This design was run with a modified .lib file in place of the original IHP SG13G2 PDK's. Gate delays, capacitances and power were changed (see the excerpt below), so these are not the results of the original IHP SG13G2. The PDK's .lef, .gds and wire RC files are unchanged.

**config.mk**
```make
export PLATFORM = ihp-sg13g2
export DESIGN_NAME = fetch_stage_flat
export DESIGN_NICKNAME = d
export VERILOG_FILES = /design/src/rtl/fetch_pkg.sv /design/src/rtl/fetch_if.sv /design/src/rtl/fetch_fifo.sv /design/src/rtl/fetch_stage.sv /design/src/flat_wrapper.sv
export SDC_FILE = /design/constraint.sdc
export NUM_CORES = 1
export LEC_CHECK = 0
export ABC_AREA = 1
export BUFFER_PORTS_ARGS = -buffer_cell sg13g2_buf_2
export CORE_MARGIN = 30
export CORE_UTILIZATION = 40
export DETAILED_ROUTE_END_ITERATION = 7
export LIB_FILES = /design/modified/sg13g2_stdcell_typ_1p20V_25C.lib
export PLACE_DENSITY_LB_ADDON = 0.12
export SYNTH_ARGS = -nofsm -noshare
export SYNTH_HDL_FRONTEND = slang
export SYNTH_SLANG_ARGS = --single-unit
```
**constraint.sdc**
```tcl
create_clock -name clk -period 3 [get_ports clk]
set_clock_uncertainty 0.2 [all_clocks]
set_input_delay 0.9 -clock clk [delete_from_list [all_inputs] [get_ports clk]]
set_output_delay 0.9 -clock clk [all_outputs]
set_load 0.01 [all_outputs]
```
**src/rtl/fetch_pkg.sv**
```systemverilog
// Shared types and constants for the fetch stage and its entry FIFO.
package fetch_pkg;
    localparam int XLEN = 32;
    localparam int ILEN = 32;
    localparam logic [XLEN-1:0] PC_STEP   = 32'd4;
    localparam logic [ILEN-1:0] NOP_INSTR = 32'h0000_0013;

    typedef struct packed {
        logic [XLEN-1:0] pc;
        logic [ILEN-1:0] instr;
    } fetch_entry_t;
endpackage

```
**src/rtl/fetch_if.sv**
```systemverilog
// Instruction-memory, redirect and decode-handshake signals of the fetch stage.
interface fetch_if;
    import fetch_pkg::*;

    logic [XLEN-1:0] imem_addr;
    logic [ILEN-1:0] imem_rdata;
    logic            redirect_valid;
    logic [XLEN-1:0] redirect_pc;
    logic            out_valid;
    logic            out_ready;
    logic [XLEN-1:0] out_pc;
    logic [ILEN-1:0] out_instr;
    logic [XLEN-1:0] out_pc_plus4;
    logic            misalign_err;

    modport master (
        output imem_addr, out_valid, out_pc, out_instr, out_pc_plus4, misalign_err,
        input  imem_rdata, redirect_valid, redirect_pc, out_ready
    );

    modport slave (
        input  imem_addr, out_valid, out_pc, out_instr, out_pc_plus4, misalign_err,
        output imem_rdata, redirect_valid, redirect_pc, out_ready
    );
endinterface

```
**src/rtl/fetch_fifo.sv**
```systemverilog
// Synchronous fetch-entry FIFO: write visible at head next cycle, head read combinationally.
// Writes when full only land if a read happens the same cycle; flush beats everything.
module fetch_fifo
    import fetch_pkg::*;
#(
    parameter int DEPTH = 2
) (
    input  logic                     clk,
    input  logic                     rst,
    input  logic                     flush,
    input  logic                     wr_en,
    input  fetch_entry_t             wr_data,
    input  logic                     rd_en,
    output fetch_entry_t             rd_data,
    output logic [$clog2(DEPTH):0]   count
);
    localparam int AW = $clog2(DEPTH);
    localparam int CW = AW + 1;

    fetch_entry_t    r_mem [DEPTH];
    logic [AW-1:0]   r_wr_ptr;
    logic [AW-1:0]   r_rd_ptr;
    logic [CW-1:0]   r_count;
    logic            w_rd;
    logic            w_wr;

    assign w_rd = rd_en & (r_count != '0);
    assign w_wr = wr_en & ((r_count != CW'(DEPTH)) | w_rd);

    always_ff @(posedge clk or negedge rst) begin
        if (!rst) begin
            for (int i = 0; i < DEPTH; i++) begin
                r_mem[i] <= '0;
            end
            r_wr_ptr <= '0;
            r_rd_ptr <= '0;
            r_count  <= '0;
        end else if (flush) begin
            r_wr_ptr <= '0;
            r_rd_ptr <= '0;
            r_count  <= '0;
        end else begin
            if (w_wr) begin
                r_mem[r_wr_ptr] <= wr_data;
                r_wr_ptr        <= r_wr_ptr + 1'b1;
            end
            if (w_rd) begin
                r_rd_ptr <= r_rd_ptr + 1'b1;
            end
            r_count <= r_count + CW'(w_wr) - CW'(w_rd);
        end
    end

    assign rd_data = r_mem[r_rd_ptr];
    assign count   = r_count;
endmodule

```
**src/rtl/fetch_stage.sv**
```systemverilog
// PC owner and fetch stage: entry reaches decode one cycle after its fetch, one per cycle.
// Stalls the PC when the FIFO is full and not draining; redirect flushes and wins over all.
module fetch_stage
    import fetch_pkg::*;
#(
    parameter logic [XLEN-1:0] RESET_PC = 32'h0000_0000,
    parameter int              DEPTH    = 2
) (
    input  logic      clk,
    input  logic      rst,
    fetch_if.master   bus
);
    localparam int CW = $clog2(DEPTH) + 1;

    logic [XLEN-1:0] r_pc;
    logic            r_misalign;
    logic [XLEN-1:0] w_pc_next;
    logic            w_deq;
    logic            w_fetch;
    logic [CW-1:0]   w_count;
    fetch_entry_t    w_head;
    fetch_entry_t    w_wr_data;

    assign w_deq     = bus.out_valid & bus.out_ready;
    assign w_fetch   = ~bus.redirect_valid & ((w_count != CW'(DEPTH)) | w_deq);
    assign w_wr_data = '{pc: r_pc, instr: bus.imem_rdata};

    always_comb begin
        w_pc_next = r_pc;
        if (bus.redirect_valid) begin
            w_pc_next = {bus.redirect_pc[XLEN-1:2], 2'b00};
        end else if (w_fetch) begin
            w_pc_next = r_pc + PC_STEP;
        end
    end

    always_ff @(posedge clk or negedge rst) begin
        if (!rst) begin
            r_pc       <= RESET_PC;
            r_misalign <= 1'b0;
        end else begin
            r_pc <= w_pc_next;
            // Sticky: only reset clears it; the redirect itself still proceeds.
            if (bus.redirect_valid && (bus.redirect_pc[1:0] != 2'b00)) begin
                r_misalign <= 1'b1;
            end
        end
    end

    fetch_fifo #(
        .DEPTH (DEPTH)
    ) u_fifo (
        .clk     (clk),
        .rst     (rst),
        .flush   (bus.redirect_valid),
        .wr_en   (w_fetch),
        .wr_data (w_wr_data),
        .rd_en   (w_deq),
        .rd_data (w_head),
        .count   (w_count)
    );

    assign bus.imem_addr    = r_pc;
    assign bus.out_valid    = (w_count != '0);
    assign bus.out_pc       = w_head.pc;
    assign bus.out_instr    = w_head.instr;
    assign bus.out_pc_plus4 = w_head.pc + PC_STEP;
    assign bus.misalign_err = r_misalign;
endmodule

```
**src/flat_wrapper.sv**
```systemverilog
// flat-port wrapper written by rule: the top's interface ports become plain ports
module fetch_stage_flat import fetch_pkg::*;
#(
    parameter logic [XLEN-1:0] RESET_PC = 32'h0000_0000,
    parameter int              DEPTH    = 2
)
  (clk, rst, bus_imem_addr, bus_out_valid, bus_out_pc, bus_out_instr, bus_out_pc_plus4, bus_misalign_err, bus_imem_rdata, bus_redirect_valid, bus_redirect_pc, bus_out_ready);
  fetch_if bus_i ();
  input  logic clk;
  input  logic rst;
  output wire logic [$bits(bus_i.imem_addr)-1:0] bus_imem_addr;
  output wire logic [$bits(bus_i.out_valid)-1:0] bus_out_valid;
  output wire logic [$bits(bus_i.out_pc)-1:0] bus_out_pc;
  output wire logic [$bits(bus_i.out_instr)-1:0] bus_out_instr;
  output wire logic [$bits(bus_i.out_pc_plus4)-1:0] bus_out_pc_plus4;
  output wire logic [$bits(bus_i.misalign_err)-1:0] bus_misalign_err;
  input wire logic [$bits(bus_i.imem_rdata)-1:0] bus_imem_rdata;
  input wire logic [$bits(bus_i.redirect_valid)-1:0] bus_redirect_valid;
  input wire logic [$bits(bus_i.redirect_pc)-1:0] bus_redirect_pc;
  input wire logic [$bits(bus_i.out_ready)-1:0] bus_out_ready;
  assign bus_imem_addr = bus_i.imem_addr;
  assign bus_out_valid = bus_i.out_valid;
  assign bus_out_pc = bus_i.out_pc;
  assign bus_out_instr = bus_i.out_instr;
  assign bus_out_pc_plus4 = bus_i.out_pc_plus4;
  assign bus_misalign_err = bus_i.misalign_err;
  assign bus_i.imem_rdata = bus_imem_rdata;
  assign bus_i.redirect_valid = bus_redirect_valid;
  assign bus_i.redirect_pc = bus_redirect_pc;
  assign bus_i.out_ready = bus_out_ready;
  fetch_stage #(.RESET_PC(RESET_PC), .DEPTH(DEPTH)) u_core (.clk(clk), .rst(rst), .bus(bus_i));
endmodule
```
**ihp-sg13g2_excerpts/config.mk**
```make
# Excerpt of ihp-sg13g2/config.mk
# The design's config.mk overrides what is set with ?=.
export DONT_USE_CELLS += \
sg13g2_lgcp_1 \
sg13g2_sighold \
sg13g2_slgcp_1 \
sg13g2_dfrbp_2
export CORE_MARGIN ?= 17.5
export PLACE_DENSITY ?= 0.65
export MIN_ROUTING_LAYER    ?= Metal2
export MAX_ROUTING_LAYER    ?= Metal5
```
**ihp-sg13g2_excerpts/tech.lef**
```lef
# Excerpt of ihp-sg13g2/lef/sg13g2_tech.lef
LAYER Metal1
  TYPE ROUTING ;
  DIRECTION HORIZONTAL ;
  PITCH 0.42 ;
  WIDTH 0.16 ;
END Metal1
LAYER Metal2
  TYPE ROUTING ;
  DIRECTION VERTICAL ;
  PITCH 0.48 ;
  WIDTH 0.20 ;
END Metal2
LAYER Metal3
  TYPE ROUTING ;
  DIRECTION HORIZONTAL ;
  PITCH 0.42 ;
  WIDTH 0.20 ;
END Metal3
LAYER Metal4
  TYPE ROUTING ;
  DIRECTION VERTICAL ;
  PITCH 0.48 ;
  WIDTH 0.20 ;
END Metal4
LAYER Metal5
  TYPE ROUTING ;
  DIRECTION HORIZONTAL ;
  PITCH 0.42 ;
  WIDTH 0.20 ;
END Metal5
# Excerpt of ihp-sg13g2/lef/sg13g2_stdcell.lef
SITE CoreSite
  CLASS CORE ;
  SIZE 0.48 BY 3.78 ;
END CoreSite
```
**ihp-sg13g2_excerpts/setRC.tcl**
```tcl
# Excerpt of ihp-sg13g2/setRC.tcl
# Resistance in kohm and capacitance in pF, per um of wire. Final timing uses extracted values instead.
set_layer_rc -layer Metal2 -resistance 2.53519E-03 -capacitance 1.69121E-04
set_layer_rc -layer Metal3 -resistance 1.54329E-03 -capacitance 1.82832E-04
set_layer_rc -layer Metal4 -resistance 6.31424E-04 -capacitance 1.66454E-04
set_layer_rc -layer Metal5 -resistance 6.84051E-04 -capacitance 8.57431E-05
set_wire_rc -signal -resistance 2.07259E-03 -capacitance 1.73072E-04
set_wire_rc -clock -resistance 2.48603E-03 -capacitance 1.44812E-04
```
**ihp-sg13g2_excerpts/modified/cells.lib**
```liberty
/* modified .lib (not the original values) */
/* An excerpt, not the whole library; the values are the modified ones that the flow read. It holds,
   for a selection of cell families, the type with the most total area after synthesis of run 1.
   Some cells of the worst setup path after synthesis of run 1 are included. Some of that path's
   arcs have their delay table, with only the index points near the path's slews and loads. The
   other tables are samples, cut to their first index points. Other cells, attributes and tables are
   omitted. */
/* /design/modified/sg13g2_stdcell_typ_1p20V_25C.lib (modified) */
library (sg13g2_stdcell_typ_1p20V_25C) {
  delay_model : table_lookup;
  capacitive_load_unit (1,pf);
  leakage_power_unit : "1pW";
  time_unit : "1ns";
  voltage_unit : "1V";
  nom_voltage : 1.2;
  power_lut_template (POWER_7x7ds1) {
    variable_1 : input_transition_time;
    variable_2 : total_output_net_capacitance;
  }
  lu_table_template (TIMING_DELAY_7x7ds1) {
    variable_1 : input_net_transition;
    variable_2 : total_output_net_capacitance;
  }
  power_lut_template (passive_POWER_7x1ds1) {
    variable_1 : input_transition_time;
  }
  cell (sg13g2_a22oi_1) {
    area : 10.8486;
    cell_leakage_power : 108.315;
    pin (Y) {
      direction : "output";
      function : "!((A1*A2)+(B1*B2))";
      max_capacitance : 0.3;
      timing () {
        related_pin : "A1";
        timing_sense : negative_unate;
        timing_type : combinational;
        cell_rise (TIMING_DELAY_7x7ds1) {
          index_1 ("0.0186, 0.0966");
          index_2 ("0.001, 0.0234");
          values ( \
            "0.0302822, 0.103908", \
            "0.0459357, 0.122559" \
          );
        }
      }
    }
    pin (A1) {
      direction : "input";
      capacitance : 0.00245185;
    }
    pin (A2) {
      direction : "input";
      capacitance : 0.0024456;
    }
    pin (B1) {
      direction : "input";
      capacitance : 0.00239992;
    }
    pin (B2) {
      direction : "input";
      capacitance : 0.00238216;
    }
  }
  cell (sg13g2_and2_1) {
    area : 9.072;
    cell_leakage_power : 103.208;
    pin (X) {
      direction : "output";
      function : "(A*B)";
      max_capacitance : 0.3;
      timing () {
        related_pin : "A";
        timing_sense : positive_unate;
        timing_type : combinational;
        cell_rise (TIMING_DELAY_7x7ds1) {
          index_1 ("0.0186, 0.0966, 0.174");
          index_2 ("0.001, 0.0234, 0.039");
          values ( \
            "0.0623196, 0.126977, 0.168058", \
            "0.092578, 0.15815, 0.19916", \
            "0.112434, 0.178783, 0.220005" \
          );
        }
      }
    }
    pin (A) {
      direction : "input";
      capacitance : 0.00272054;
    }
    pin (B) {
      direction : "input";
      capacitance : 0.00271365;
    }
  }
  cell (sg13g2_buf_1) {
    area : 7.2576;
    cell_leakage_power : 52.9522;
    pin (X) {
      direction : "output";
      function : "A";
      max_capacitance : 0.3;
    }
    pin (A) {
      direction : "input";
      capacitance : 0.00215022;
    }
  }
  cell (sg13g2_buf_16) {
    area : 45.36;
    pin (X) {
      direction : "output";
      function : "A";
      max_capacitance : 4.8;
      timing () {
        related_pin : "A";
        timing_sense : positive_unate;
        timing_type : combinational;
        cell_fall (TIMING_DELAY_7x7ds1) {
          index_1 ("0.0186, 0.0966, 0.174");
          index_2 ("0.001, 0.3744");
          values ( \
            "0.0549169, 0.112717", \
            "0.0871366, 0.146063", \
            "0.108529, 0.169232" \
          );
        }
      }
    }
    pin (A) {
      direction : "input";
      capacitance : 0.0161974;
    }
  }
  cell (sg13g2_dfrbpq_1) {
    area : 48.9888;
    cell_leakage_power : 367.572;
    pin (Q) {
      direction : "output";
      function : "IQ";
      max_capacitance : 0.3;
      timing () {
        related_pin : "CLK";
        timing_sense : non_unate;
        timing_type : rising_edge;
        cell_fall (TIMING_DELAY_7x7ds1) {
          index_1 ("0.0186, 0.0966");
          index_2 ("0.001, 0.0234, 0.039, 0.0648");
          values ( \
            "0.111085, 0.150565, 0.175486, 0.216618", \
            "0.138164, 0.177734, 0.202754, 0.243865" \
          );
        }
      }
    }
    pin (CLK) {
      direction : "input";
      capacitance : 0.00235423;
      internal_power () {
        rise_power (passive_POWER_7x1ds1) {
          index_1 ("0.0186, 0.0966");
          values ( \
            "0.012041, 0.0116199" \
          );
        }
      }
    }
    pin (D) {
      direction : "input";
      capacitance : 0.00120668;
    }
    pin (RESET_B) {
      direction : "input";
      capacitance : 0.00432366;
    }
    ff (IQ,IQN) {
      clear : "RESET_B'";
      clocked_on : "CLK";
      next_state : "D";
    }
  }
  cell (sg13g2_inv_1) {
    area : 5.4432;
    cell_leakage_power : 59.223;
    pin (Y) {
      direction : "output";
      function : "!(A)";
      max_capacitance : 0.3;
      timing () {
        related_pin : "A";
        timing_sense : negative_unate;
        timing_type : combinational;
        cell_fall (TIMING_DELAY_7x7ds1) {
          index_1 ("0.0186, 0.0966");
          index_2 ("0.001, 0.0234, 0.039");
          values ( \
            "0.0143163, 0.0519467, 0.0767578", \
            "0.0285726, 0.084852, 0.111947" \
          );
        }
      }
    }
    pin (A) {
      direction : "input";
      capacitance : 0.00235131;
    }
  }
  cell (sg13g2_mux2_1) {
    area : 18.144;
    cell_leakage_power : 189.681;
    pin (X) {
      direction : "output";
      function : "(!S*A0)+(S*A1)";
      max_capacitance : 0.3;
      timing () {
        related_pin : "A0";
        timing_sense : positive_unate;
        timing_type : combinational;
        cell_rise (TIMING_DELAY_7x7ds1) {
          index_1 ("0.0186, 0.0966");
          index_2 ("0.001, 0.0234, 0.039");
          values ( \
            "0.06221, 0.117818, 0.152772", \
            "0.0901744, 0.146045, 0.181074" \
          );
        }
      }
    }
    pin (A0) {
      direction : "input";
      capacitance : 0.00247469;
    }
    pin (A1) {
      direction : "input";
      capacitance : 0.0025673;
    }
    pin (S) {
      direction : "input";
      capacitance : 0.00449478;
    }
  }
  cell (sg13g2_nand2_1) {
    area : 7.2576;
    cell_leakage_power : 51.9972;
    pin (Y) {
      direction : "output";
      function : "!(A*B)";
      max_capacitance : 0.3;
      internal_power () {
        related_pin : "B";
        rise_power (POWER_7x7ds1) {
          index_1 ("0.0186, 0.0966");
          index_2 ("0.001, 0.0234, 0.039");
          values ( \
            "0.00224424, 0.00241398, 0.00238558", \
            "0.00206872, 0.00225736, 0.00226334" \
          );
        }
      }
    }
    pin (A) {
      direction : "input";
      capacitance : 0.00259734;
    }
    pin (B) {
      direction : "input";
      capacitance : 0.00268031;
    }
  }
  cell (sg13g2_nand2_2) {
    area : 10.8864;
    pin (Y) {
      direction : "output";
      function : "!(A*B)";
      max_capacitance : 0.6;
      timing () {
        related_pin : "A";
        timing_sense : negative_unate;
        timing_type : combinational;
        cell_fall (TIMING_DELAY_7x7ds1) {
          index_1 ("0.0186, 0.0966, 0.174");
          index_2 ("0.001, 0.0468");
          values ( \
            "0.0144347, 0.0668132", \
            "0.0253054, 0.0883402", \
            "0.0314389, 0.107038" \
          );
        }
      }
    }
    pin (A) {
      direction : "input";
      capacitance : 0.00503246;
    }
    pin (B) {
      direction : "input";
      capacitance : 0.00514182;
    }
  }
  cell (sg13g2_nor2_1) {
    area : 7.2576;
    cell_leakage_power : 44.7787;
    pin (Y) {
      direction : "output";
      function : "!(A+B)";
      max_capacitance : 0.3;
    }
    pin (A) {
      direction : "input";
      capacitance : 0.00307109;
    }
    pin (B) {
      direction : "input";
      capacitance : 0.00294825;
    }
  }
  cell (sg13g2_nor2b_2) {
    area : 12.7008;
    pin (Y) {
      direction : "output";
      function : "!(A+!B_N)";
      max_capacitance : 0.6;
      timing () {
        related_pin : "B_N";
        timing_sense : positive_unate;
        timing_type : combinational;
        cell_rise (TIMING_DELAY_7x7ds1) {
          index_1 ("0.0966, 0.174");
          index_2 ("0.001, 0.0468, 0.078");
          values ( \
            "0.0722821, 0.156319, 0.21217", \
            "0.0879346, 0.172463, 0.228293" \
          );
        }
      }
    }
    pin (A) {
      direction : "input";
      capacitance : 0.00572837;
    }
    pin (B_N) {
      direction : "input";
      capacitance : 0.00270727;
    }
  }
  cell (sg13g2_o21ai_1) {
    area : 9.072;
    cell_leakage_power : 54.4552;
    pin (Y) {
      direction : "output";
      function : "!((A1+A2)*B1)";
      max_capacitance : 0.3;
      timing () {
        related_pin : "A1";
        timing_sense : negative_unate;
        timing_type : combinational;
        cell_rise (TIMING_DELAY_7x7ds1) {
          index_1 ("0.0186, 0.0966");
          index_2 ("0.001, 0.0234");
          values ( \
            "0.0360944, 0.120759", \
            "0.0514881, 0.138257" \
          );
        }
      }
      timing () {
        related_pin : "A2";
        timing_sense : negative_unate;
        timing_type : combinational;
        cell_rise (TIMING_DELAY_7x7ds1) {
          index_1 ("0.0186, 0.0966");
          index_2 ("0.001, 0.0234");
          values ( \
            "0.0315813, 0.116837", \
            "0.0474646, 0.136076" \
          );
        }
      }
      internal_power () {
        related_pin : "B1";
        rise_power (POWER_7x7ds1) {
          index_1 ("0.0186, 0.0966, 0.174");
          index_2 ("0.001, 0.0234");
          values ( \
            "0.00131187, 0.00170969", \
            "0.00119306, 0.00152686", \
            "0.00130792, 0.0014148" \
          );
        }
      }
    }
    pin (A1) {
      direction : "input";
      capacitance : 0.00256238;
    }
    pin (A2) {
      direction : "input";
      capacitance : 0.00253886;
    }
    pin (B1) {
      direction : "input";
      capacitance : 0.00243932;
    }
  }
  cell (sg13g2_tielo) {
    area : 7.2576;
    cell_leakage_power : 44.543;
    pin (L_LO) {
      direction : "output";
      function : "0";
    }
  }
  cell (sg13g2_xnor2_1) {
    area : 14.5152;
    cell_leakage_power : 83.7498;
    pin (Y) {
      direction : "output";
      function : "!(A^B)";
      max_capacitance : 0.3;
      timing () {
        related_pin : "A";
        timing_sense : non_unate;
        timing_type : combinational;
        cell_rise (TIMING_DELAY_7x7ds1) {
          index_1 ("0.0186, 0.0966, 0.174");
          index_2 ("0.001, 0.0234, 0.039");
          values ( \
            "0.0429729, 0.147268, 0.218314", \
            "0.0647309, 0.172681, 0.244014", \
            "0.0782473, 0.19463, 0.26658" \
          );
        }
      }
    }
    pin (A) {
      direction : "input";
      capacitance : 0.00444121;
    }
    pin (B) {
      direction : "input";
      capacitance : 0.00401976;
    }
  }
}
```
The following results are with the modified .lib, not the original.
=== Use of the excerpt's cells after synthesis of run 1 ===
{| class="wikitable"
|+ Instances and area
! cell !! number !! area (µm²)
|-
| dfrbpq_1 || 159 || 7789.2
|-
| nand2_1 || 208 || 1509.6
|-
| o21ai_1 || 143 || 1297.3
|-
| mux2_1 || 32 || 580.6
|-
| inv_1 || 101 || 549.8
|-
| xnor2_1 || 24 || 348.4
|-
| buf_1 || 47 || 341.1
|-
| nor2_1 || 46 || 333.8
|-
| a22oi_1 || 15 || 162.7
|-
| nor2b_2 || 6 || 76.2
|-
| buf_16 || 1 || 45.4
|-
| nand2_2 || 4 || 43.5
|-
| and2_1 || 3 || 27.2
|-
| tielo || 1 || 7.3
|-
| other types (15) || 123 || 1279.2
|-
| total || 913 || 14391.3
|}

=== Worst setup path after synthesis of run 1, arc by arc ===
Ideal clock, no wire load.

* Path kind: reg2out
* Clock arrival at the launching flip-flop: 0.0000 ns

{| class="wikitable"
|+ Arc by arc
! cell !! pins !! edge in and out !! input transition (ns) !! load (pF) !! cell delay (ns)
|-
| dfrbpq_1 || CLK -> Q || rise -> fall || 0.0000 || 0.0256 || 0.1476
|-
| buf_16 || A -> X || fall -> fall || 0.0614 || 0.0363 || 0.0781
|-
| o21ai_1 || A1 -> Y || fall -> rise || 0.0210 || 0.0172 || 0.0979
|-
| nor2b_2 || B_N -> Y || rise -> rise || 0.1095 || 0.0090 || 0.0895
|-
| nand4_1 || A -> Y || rise -> fall || 0.0386 || 0.0096 || 0.0692
|-
| nor2b_2 || A -> Y || fall -> rise || 0.0741 || 0.0093 || 0.0446
|-
| nand4_1 || A -> Y || rise -> fall || 0.0405 || 0.0122 || 0.0807
|-
| nor2b_2 || A -> Y || fall -> rise || 0.0881 || 0.0093 || 0.0472
|-
| nand4_1 || A -> Y || rise -> fall || 0.0420 || 0.0122 || 0.0810
|-
| nor2b_2 || A -> Y || fall -> rise || 0.0881 || 0.0093 || 0.0472
|-
| nand4_1 || A -> Y || rise -> fall || 0.0420 || 0.0122 || 0.0810
|-
| nor2b_2 || A -> Y || fall -> rise || 0.0881 || 0.0093 || 0.0472
|-
| nand4_1 || A -> Y || rise -> fall || 0.0420 || 0.0096 || 0.0699
|-
| nor2b_2 || A -> Y || fall -> rise || 0.0740 || 0.0170 || 0.0599
|-
| nand2_2 || A -> Y || rise -> fall || 0.0587 || 0.0093 || 0.0305
|-
| o21ai_1 || A2 -> Y || fall -> rise || 0.0242 || 0.0024 || 0.0380
|-
| inv_1 || A -> Y || rise -> fall || 0.0332 || 0.0029 || 0.0204
|-
| nor2b_1 || A -> Y || fall -> rise || 0.0134 || 0.0100 || 0.0538
|}

* Data arrival time: 1.1838 ns
* Required time: 1.9000 ns
* Setup slack: 0.7162 ns

The following results are with the modified .lib, not the original.
==> results of run 1 <==
per-stage QoR:
stage | util | setup slack (ns) | cell area (sq um) | instances | total power, mW
5_1_grt | 0.558 | 0.0118 | 20000 | 1324 | 8.14
3_5_place_dp | 0.457 | 0.418 | 16300 | 1145 | 4.85
6_report | 0.558 | 0.199 | 20000 | 1324 | 7.84
3_3_place_gp | 0.457 | 0.466 | 16300 | 1145 | 4.84
4_1_cts | 0.557 | 0.0875 | 19900 | 1321 | 7.87
2_1_floorplan | - | 0.716 | 14400 | 918 | 4.32
worst reg2reg max path, stage delays in order, from the launching register on:
cell      delay, ns
dfrbpq_1       0.16
nand4_1        0.10
nor2_1         0.06
nand3_1        0.05
nor2_1         0.05
nand4_1        0.07
nor2_1         0.05
nand2_1        0.04
nor2_1         0.06
nand3_1        0.08
nor2_2         0.06
nand4_1        0.10
nor2_2         0.08
nand4_1        0.09
nor2_2         0.09
nand3_1        0.05
nand2_1        0.02
nand3_1        0.04
nand2_1        0.02
final cells by class:
type	count	area [sq um]
Timing Repair Buffer	408	4480
Multi-Input combinational cell	599	5570
Inverter	102	557
Clock buffer	50	1510
Tie cell	6	43.5
Fill cell	1986	15800
Sequential cell	159	7790
per-layer routing:
layer / part of all wire / vias to the layer above
Metal5: 0 / -
Metal4: 0.0047 / 0
Metal3: 0.48 / 38
Metal2: 0.51 / 3345
Metal1: - / 3904
worst max path at each step:
stage | cells past startpoint | slack [ns] | endpoint
after floorplan | 17 | 0.72 | bus_out_pc_plus4[28]
after global placement | 21 | 0.47 | bus_out_pc_plus4[28]
after detailed placement | 21 | 0.42 | bus_out_pc_plus4[28]
after CTS | 21 | 0.09 | bus_out_pc_plus4[28]
after global routing | 22 | 0.01 | bus_out_pc_plus4[29]
final | 22 | 0.20 | bus_out_pc_plus4[28]
state kept, by name (all words and copies together) (netlist names):
name / cells
u_core.bus.misalign_err: 1
u_core.bus.imem_addr: 30
u_core.u_fifo.r_mem: 124
u_core.u_fifo.r_wr_ptr: 1
u_core.u_fifo.count: 2
u_core.u_fifo.r_rd_ptr: 1
cells in the final DEF, fill, tap and decap left out, types with 4 or more instances in the layout:
cell,Yosys,routed
nor2b_2,6,6
dlygate4sd3_1,0,126
mux2_1,32,32
nor3_1,4,4
nand3_1,35,35
buf_1,47,86
tielo,1,6
inv_1,101,101
mux2_2,5,5
nor2_1,46,46
buf_8,3,34
xnor2_1,24,24
nand2b_1,40,40
nand2_1,208,208
nand4_1,14,14
buf_16,1,16
buf_2,0,195
a21oi_1,7,7
o21ai_1,143,143
dfrbpq_1,159,158
nand2_2,4,4
a22oi_1,15,15
cell families after synthesis:
| logic type | count (synthesis) | synth area share |
|---|---|---|
| simple gates | 371 | 0.207 |
| compound gates | 165 | 0.106 |
| flops | 159 | 0.541 |
| buf+inv | 154 | 0.0715 |
| mux | 37 | 0.0473 |
| xor+xnor | 26 | 0.0262 |
| other cells | 1 | 0.000504 |
power by group through the flow:
stage,combinational [mW],sequential [mW],clock (mW)
3_5_place_dp,1.07,3.78,0
3_3_place_gp,1.06,3.78,0
5_1_grt,1.66,3.77,2.70
4_1_cts,1.54,3.74,2.60
2_1_floorplan,0.573,3.75,0
6_report,1.52,3.74,2.58
timing repair:
action	CTS	global route
setup buffers	0	3
hold buffers	126	0
hold endpoints to repair	126	0
resized for setup	0	3
setup endpoints to repair	0	6
==> metrics.md, run 1 <==
| Metric | Value |
|---|---|
| Metal2 GRT Util | `0.170` |
| First-pass GRT wire length | `53.2 mm` |
| GRT Max-Usage Layer | `Metal2` |
| Top Ports | `198` |
| Metal3 Use GR | `0.128` |
| Synthesized instance count | `913` |
| Clock Latency Late Sink | `0.31 ns` |
| CTS tree | `done` |
| Metal4 WL | `165 um` |
| Hold path cells | `2` |
| Delay-heaviest family, CP | `simple AND/OR/NAND/NOR gates` |
| DR WL/cell | `26.3 um` |
| R2R Setup Slk | `1.45 ns` |
| CTS buffer count | `49` |
| Cell Area, Synth | `14400 sq um` |
| Main synth FF type | `dfrbpq_1` |
| Count of cell types in the netlist | `29` |
| Part of the Yosys area used for sequential elements | `0.541` |
| Die Y | `250 um` |
| Core box area | `35700 sq um` |
| Hold Crit Class | `reg2reg` |
| Combinational fraction of design power | `0.194` |
| CP bufs+invs | `5` |
| Slowest-stage cell, CP | `dfrbpq_2` |
| Syn avg cell area | `15.8 sq um` |
| Count leader, synth | `nand2_1` |
| Final setup vio count | `0` |
| Max_cap viols | `0` |
| Worst rel slew slack | `0.916` |
| Gr usage total | `0.0736` |
| Total gr overflow | `0` |
| Row count | `50` |
| Critical Path AT | `1.70 ns` |
| Commonest cells in the netlist | `208 x nand2_1, 159 x dfrbpq_1, 143 x o21ai_1` |
| Largest net degree at the start of global routing | `17` |
| Hold Path End | `u_core.u_fifo.r_wr_ptr` |
| Die footprint | `62300 sq um` |
| Seq pwr share | `0.478` |
| Failing checks | `max-fanout violations` |
| Initial antenna violation count | `0` |
| Pins Over Slew Limit | `0` |
| DRC viols | `0` |
| Worst setup EP type | `primary output` |
| Least-Margin Pin Slew | `0.212 ns` |
| PwrDens | `393 nW/um^2` |
| Final count of hold timing violations | `0` |
| Minimum clock period | `2.80 ns` |
| CP Data Required Time | `1.90 ns` |
| # diodes | `0` |
| Worst-path clk slew | `0.02 ns` |
| Number of synthesized register bits | `159` |
| Yosys top cell area share | `0.541` |
| Psw | `1.37 mW` |
| Total wire length | `34.8 mm` |
| Clock root cell | `buf_8` |
| Pins over their fanout limit | `1` |
| Metal3 routed WL | `16.8 mm` |
| Worst-path fanout max | `7` |
| Number of vias per cell | `5.50` |
| Worst vdd ir | `11800 uV` |
| Worst hold start | `u_core.u_fifo.r_wr_ptr` |
| Status | `finished, violations left` |
| Clock tree buffer depth | `3` |
| Clock Power Share | `0.329` |
| Worst flop-to-flop path endpoint | `u_core.bus.imem_addr[31]` |
| Layout Nets | `1393` |
| Iteration-0 DRC Markers | `238` |
| Number of synthesis warnings | `1` |
| Fraction of layout cells with a size suffix above 1 | `0.202` |
| Maximum clock rate | `0.357 GHz` |
| Biggest area consumer among synthesized cells | `dfrbpq_1` |
| Period utilization | `0.934` |
| Tap cells | `0` |
| Vias in the first global route | `8004` |
| Top cells by area, synth | `dfrbpq_1 54%, nand2_1 10%, o21ai_1 9.0%` |
| WL Metal2 | `17.8 mm` |
| R2r startpoint | `u_core.bus.imem_addr[2]` |
| R2R depth | `18` |
| Leak | `820 nW` |
| DPL Wire Length | `26.6 mm` |
| CP cell instances | `buf_8 > inv_2 > nand2_1 > nand2_2 > nand3_1 > nor2b_2 > nand4_1 > nor2b_2 > nand4_1 > buf_4 > nor2b_2 > nand4_1 > nor2b_2 > nand4_1 > nor2b_2 > nand4_1 > nor2b_2 > nand2_2 > o21ai_1 > inv_1 > nor2b_1 > buf_2` |
| Metal4 GRT Util | `0` |
| Switching Share | `0.175` |
| Port Buffers | `191` |
| Initial cell density of the core | `0.403` |
| H-tree levels | `5` |
| TNS Setup | `0 ns` |
| Drt first pass iters | `4` |
| Most frequent CP cell | `nor2b_2` |
| Post-route ant nets | `0` |
| Clock Sinks | `159` |
| Vias | `7287` |
| CP peak stage delay | `0.15 ns` |
| Area Growth Syn to Fin | `38.6%` |
| Unrepaired setup endpoints after global routing | `false` |
| Internal Power | `6.47 mW` |
| Die X | `250 um` |
| GPL Wtd Cong | `0.537` |
| Crit Path Category | `reg2out` |
| Crit start category | `flip-flop` |
| Final hold slack | `0.00226 ns` |
| Worst setup path start | `u_core.u_fifo.r_rd_ptr` |
Power figures use the tool's default switching activity.
==> run 2, diff against run 1 <==
CELL_PAD_IN_SITES_DETAIL_PLACEMENT = 0   (was not set)
CELL_PAD_IN_SITES_GLOBAL_PLACEMENT = 1   (was not set)
The following results are with the modified .lib, not the original.
==> run 2 against run 1 <==
Net effect: the run still ends with max-fanout violations unresolved; flip-flop and latch count unchanged; global-route usage about the same; highest routed layer unchanged; register-to-register slack about the same; largest cell class unchanged.
==> metrics.md, run 2 (synthesis results as in run 1) <==
| Metric | Value |
|---|---|
| Vias | `7213` |
| Count of non-filler cells in the finished layout | `1332` |
| Clock Latency Late Sink | `0.31 ns` |
| Pins Over Slew Limit | `0` |
| Final count of hold timing violations | `0` |
| CP bufs+invs | `4` |
| Fraction of layout cells with a size suffix above 1 | `0.200` |
| Status | `finished, violations left` |
| Layout Nets | `1401` |
| Clock Sinks | `159` |
| Crit start category | `flip-flop` |
| DPL Wire Length | `26.4 mm` |
| Failing checks | `max-fanout violations` |
| Least-Margin Pin Slew | `0.232 ns` |
| Tap cells | `0` |
| Core box area | `35700 sq um` |
| Die Y | `250 um` |
| CP Data Required Time | `1.90 ns` |
| Drt first pass iters | `4` |
| Most common cell after layout, fill and taps aside | `nand2_1` |
| Die X | `250 um` |
| Delay-heaviest family, CP | `simple AND/OR/NAND/NOR gates` |
| Pins over their fanout limit | `1` |
| DRC viols | `0` |
| Max FFs per register | `124` |
| Worst rel slew slack | `0.908` |
| CP peak stage delay | `0.15 ns` |
| Vias in the first global route | `7651` |
| Worst-path fanout max | `7` |
| H-tree levels | `5` |
| Critical Path AT | `1.70 ns` |
| Worst vdd ir | `11800 uV` |
| Final setup vio count | `0` |
| Clock root cell | `buf_8` |
| Crit Path Category | `reg2out` |
| Commonest non-fill, non-tap cells in the layout | `208 x nand2_1, 196 x buf_2, 158 x dfrbpq_1` |
| # diodes | `0` |
| Gr usage total | `0.0732` |
| Maximum clock rate | `0.357 GHz` |
| Row count | `50` |
| Area Growth Syn to Fin | `38.8%` |
| R2R Setup Slk | `1.46 ns` |
| Minimum clock period | `2.80 ns` |
| First-pass GRT wire length | `52.3 mm` |
| CP cell instances | `buf_2 > inv_2 > nand2_1 > nand2_1 > nand3_1 > nor2b_2 > nand4_1 > nor2b_2 > nand4_1 > nor2b_2 > nand4_1 > nor2b_2 > nand4_1 > nor2b_2 > nand4_1 > nor2b_2 > buf_1 > xnor2_1 > buf_2` |
| Iteration-0 DRC Markers | `208` |
| Post-route ant nets | `0` |
| Worst setup EP type | `primary output` |
| Hold Crit Class | `reg2reg` |
| CTS tree | `done` |
| Total gr overflow | `0` |
| PwrDens | `392 nW/um^2` |
| Slowest-stage cell, CP | `dfrbpq_2` |
| Leak | `813 nW` |
| Placed cell count | `1149` |
| Clock tree buffer depth | `3` |
| Top Ports | `198` |
| Final hold slack | `0.00147 ns` |
| Initial cell density of the core | `0.403` |
| Fin area | `20000 sq um` |
| Period utilization | `0.933` |
| Max_cap viols | `0` |
| Number of vias per cell | `5.42` |
| Filler cells | `2022` |
| GPL Wtd Cong | `0.524` |
| Initial antenna violation count | `0` |
| Worst-path clk slew | `0.02 ns` |
| CTS buffer count | `49` |
| Biggest register | `u_core.u_fifo.r_mem` |
| DR WL/cell | `26.1 um` |
| Most frequent CP cell | `nor2b_2` |
| DP Area | `16400 sq um` |
| Port Buffers | `191` |
| Die footprint | `62300 sq um` |
| Largest net degree at the start of global routing | `17` |
| Total wire length | `34.8 mm` |
-- run 2: cell types whose count changed in the layout (fill, tap and decap cells not counted), sizes merged --
cell,change
buf,+10
dlygate4sd3,-2
-- run 2: path summary, 6_finish.rpt --
kind / start / endpoint / cells after the start
worst max-delay path: u_core.u_fifo.r_rd_ptr / bus_out_pc_plus4[26] / 19
worst min register to register: u_core.u_fifo.r_mem[16] / u_core.u_fifo.r_mem[16] / 2
worst min-delay path: u_core.u_fifo.r_mem[16] / u_core.u_fifo.r_mem[16] / 2
min in group asynchronous: rst / u_core.bus.imem_addr[6] / 1
worst max register to register: u_core.bus.imem_addr[2] / u_core.bus.imem_addr[30] / 18
max in group asynchronous: rst / u_core.u_fifo.r_mem[48] / 5
-- run 2: worst register-to-register path, stage delays in order, from the launching register on --
cell      delay (ns)
dfrbpq_1        0.16
nand4_1         0.10
nor2_1          0.06
nand3_1         0.05
nor2_1          0.06
nand4_1         0.06
nor2_1          0.05
nand2_1         0.04
nor2_1          0.06
nand3_1         0.07
nor2_2          0.06
nand4_1         0.09
nor2_2          0.07
nand4_1         0.11
nor2_2          0.10
nand3_1         0.06
nand2_1         0.02
nand3_1         0.03
nand2_1         0.02
-- run 2: layout make-up --
cell class	count	area (sq um)	share of cell area
clock buffer	50	1510	0.0758
timing repair buffer	416	4500	0.225
inverter	102	557	0.0279
multi-input combinational	599	5570	0.279
sequential	159	7790	0.390
tie	6	43.5	0.00218
-- run 2: layer usage --
metal | track usage | up-vias | share of wire | wire, um
Metal5 | 0 | - | 0 | 0
Metal3 | 0.122 | 49 | 0.46 | 16000
Metal4 | 0 | 0 | 0.0087 | 304
Metal1 | - | 3905 | - | -
Metal2 | 0.176 | 3259 | 0.53 | 18500
-- run 2: per-stage QoR --
stage	power [mW]	util	setup TNS, ns	setup slack [ns]
after floorplan	4.32	-	0	0.716
after global placement	4.84	0.458	0	0.432
after detailed placement	4.85	0.458	0	0.392
after CTS	7.86	0.557	0	0.0509
after global routing	8.13	0.559	-0.00649	-0.00630
final	7.82	0.559	0	0.200
-- run 2: what timing repair did --
action                                  in CTS  in global routing
setup buffers                                0                  9
hold buffers                               124                  0
hold endpoints to repair                   124                  0
gates resized for setup                      0                  5
endpoints found under the setup margin       0                  6
-- run 2: power by group --
| group | internal (mW) | switching, mW |
|---|---|---|
| logic | 0.915 | 0.594 |
| registers | 3.63 | 0.111 |
| clock network | 1.91 | 0.656 |
==> run 3, diff against run 2 <==
==> constraint.sdc (replaced) <==
create_clock -name clk -period 3 [get_ports clk]
set_clock_uncertainty 0.2 [all_clocks]
set_input_delay 0.9 -clock clk [delete_from_list [all_inputs] [get_ports clk]]
set_output_delay 0.9 -clock clk [all_outputs]
set_load 0.02 [all_outputs]
The following results are with the modified .lib, not the original.
==> run 3 against run 2 <==
Net effect: the run ends with negative hold slack, max-fanout violations unresolved; first-iteration DRC count up 53%; critical path type unchanged; setup slack better by 0.014 ns; maximum frequency up 0.49%; total power up 1.7%; utilization up 0.086 points; hold slack worse by 0.0068 ns; global-route usage up 0.065 points; flip-flop and latch count unchanged; largest cell class unchanged; die area unchanged; sequential share of layout area down 0.060 points; design area up 0.15%; final cell count about the same.
==> metrics.md, run 3 (synthesis results as in run 1) <==
| Metric | Value |
|---|---|
| Leak | `804 nW` |
| Number of vias per cell | `5.43` |
| Total gr overflow | `0` |
| Worst-path clk slew | `0.02 ns` |
| Gr usage total | `0.0739` |
| CP bufs+invs | `4` |
| Initial antenna violation count | `0` |
| Worst-path fanout max | `7` |
| DP Area | `16400 sq um` |
| Area Growth Syn to Fin | `39.0%` |
| Clock Sinks | `159` |
| Pins Over Slew Limit | `0` |
| Drt first pass iters | `4` |
| Most frequent CP cell | `nor2b_2` |
| Largest net degree at the start of global routing | `17` |
| Critical Path AT | `1.69 ns` |
| Slowest-stage cell, CP | `dfrbpq_2` |
| Status | `finished, violations left` |
| PwrDens | `398 nW/um^2` |
| Fin area | `20000 sq um` |
| CP cell instances | `buf_4 > inv_2 > nand2_1 > nand2_1 > nand3_1 > nor2b_2 > nand4_1 > nor2b_2 > nand4_1 > nor2b_2 > nand4_1 > nor2b_2 > nand4_1 > nor2b_2 > nand4_1 > nor2b_2 > buf_1 > xnor2_1 > buf_2` |
| Iteration-0 DRC Markers | `319` |
| Commonest non-fill, non-tap cells in the layout | `208 x nand2_1, 200 x buf_2, 158 x dfrbpq_1` |
| GPL Wtd Cong | `0.525` |
| DR WL/cell | `26.2 um` |
| Post-route ant nets | `0` |
| Max_cap viols | `0` |
| Die footprint | `62300 sq um` |
| Worst setup EP type | `primary output` |
| H-tree levels | `5` |
| Worst rel slew slack | `0.917` |
| Most common cell after layout, fill and taps aside | `nand2_1` |
| Biggest register | `u_core.u_fifo.r_mem` |
| Period utilization | `0.929` |
| Final setup vio count | `0` |
| Die Y | `250 um` |
| DPL Wire Length | `26.6 mm` |
| Metal3 routed WL | `16.1 mm` |
| Clock tree buffer depth | `3` |
| WL Metal2 | `18.4 mm` |
| TNS Setup | `0 ns` |
| DRC viols | `0` |
| Core box area | `35700 sq um` |
| Final hold slack | `-0.00531 ns` |
| Row count | `50` |
| Layout Nets | `1402` |
| CP peak stage delay | `0.15 ns` |
| Total wire length | `34.9 mm` |
| CTS tree | `done` |
| Max FFs per register | `124` |
| First-pass GRT wire length | `52.9 mm` |
| Unrepaired setup endpoints after global routing | `false` |
| Vias in the first global route | `7939` |
| Clock root cell | `buf_8` |
| Fraction of layout cells with a size suffix above 1 | `0.203` |
| Metal4 WL | `472 um` |
| CTS buffer count | `49` |
| Minimum clock period | `2.79 ns` |
| Initial cell density of the core | `0.403` |
| Crit start category | `flip-flop` |
| Delay-heaviest family, CP | `simple AND/OR/NAND/NOR gates` |
| Top Ports | `198` |
| Hold Crit Class | `reg2reg` |
| Vias | `7232` |
| Least-Margin Pin Slew | `0.208 ns` |
| Port Buffers | `191` |
| Clock Latency Late Sink | `0.31 ns` |
| R2R depth | `18` |
| Hold path cells | `2` |
| # diodes | `0` |
| CP Data Required Time | `1.90 ns` |
| Failing checks | `negative hold slack, max-fanout violations` |
| Crit Path Category | `reg2out` |
| Highest routing layer actually used | `Metal4` |
| Pins over their fanout limit | `1` |
| Worst vdd ir | `10100 uV` |
| Worst path depth | `19` |
| Die X | `250 um` |
| Tap cells | `0` |
| Final count of hold timing violations | `2` |
| Maximum clock rate | `0.359 GHz` |
[run 3: cell types whose count changed in the layout (fill, tap and decap cells not counted)]
| cell | before | now |
|---|---|---|
| buf_1 | 97 | 92 |
| buf_2 | 196 | 200 |
| buf_4 | 0 | 1 |
| dlygate4sd3_1 | 124 | 125 |
[run 3: area by class of cell]
class	count	area [sq um]
clock buffer	50	1510
fill	2079	15700
inverter	102	557
multi-input combinational	599	5570
sequential	159	7790
tie	6	43.5
timing repair buffer	417	4530
[run 3: what timing repair did]
| item | 4_1_cts | 5_1_grt |
|---|---|---|
| endpoints found under the setup margin | 0 | 6 |
| hold buffers | 125 | 0 |
| resized for setup | 0 | 6 |
| hold endpoints to repair | 125 | 0 |
| setup buffers | 0 | 7 |
[run 3: power by group]
group,switching [mW],internal [mW]
combinational,0.710,0.925
sequential,0.113,3.63
clock,0.660,1.91
total,1.48,6.47
[run 3: final timing paths]
check                                        start                       end  slack (ns)
max in group asynchronous                      rst   u_core.u_fifo.r_mem[16]        1.32
hold reg to reg            u_core.u_fifo.r_mem[73]   u_core.u_fifo.r_mem[73]      -0.005
setup / recovery            u_core.u_fifo.r_rd_ptr      bus_out_pc_plus4[26]        0.21
hold / removal             u_core.u_fifo.r_mem[73]   u_core.u_fifo.r_mem[73]      -0.005
min in group asynchronous                      rst  u_core.bus.imem_addr[11]        0.59
setup reg to reg           u_core.bus.imem_addr[2]  u_core.bus.imem_addr[30]        1.43
[run 3: stage by stage]
step / util / total power [mW] / worst slack, ns / std cells / hold WS (ns)
floorplan: - / 4.44 / 0.630 / 918 / -0.0316
global placement: 0.458 / 4.96 / 0.433 / 1151 / -0.0257
detailed placement: 0.458 / 4.97 / 0.394 / 1151 / -0.0234
CTS: 0.558 / 7.99 / 0.0565 / 1326 / 0.000489
global route: 0.560 / 8.26 / 0.0221 / 1333 / 0.00646
finish: 0.560 / 7.96 / 0.213 / 1333 / -0.00531
[run 3: tightest hold or removal path, stage by stage (launching register included)]
cell,delay [ns]
dfrbpq_1,0.13
nand2_1,0.02
o21ai_1,0.02
[run 3: layer usage]
layer | global-route usage | vias up
Metal5 | 0 | -
Metal4 | 0 | 0
Metal3 | 0.123 | 53
Metal2 | 0.178 | 3277
Metal1 | - | 3902
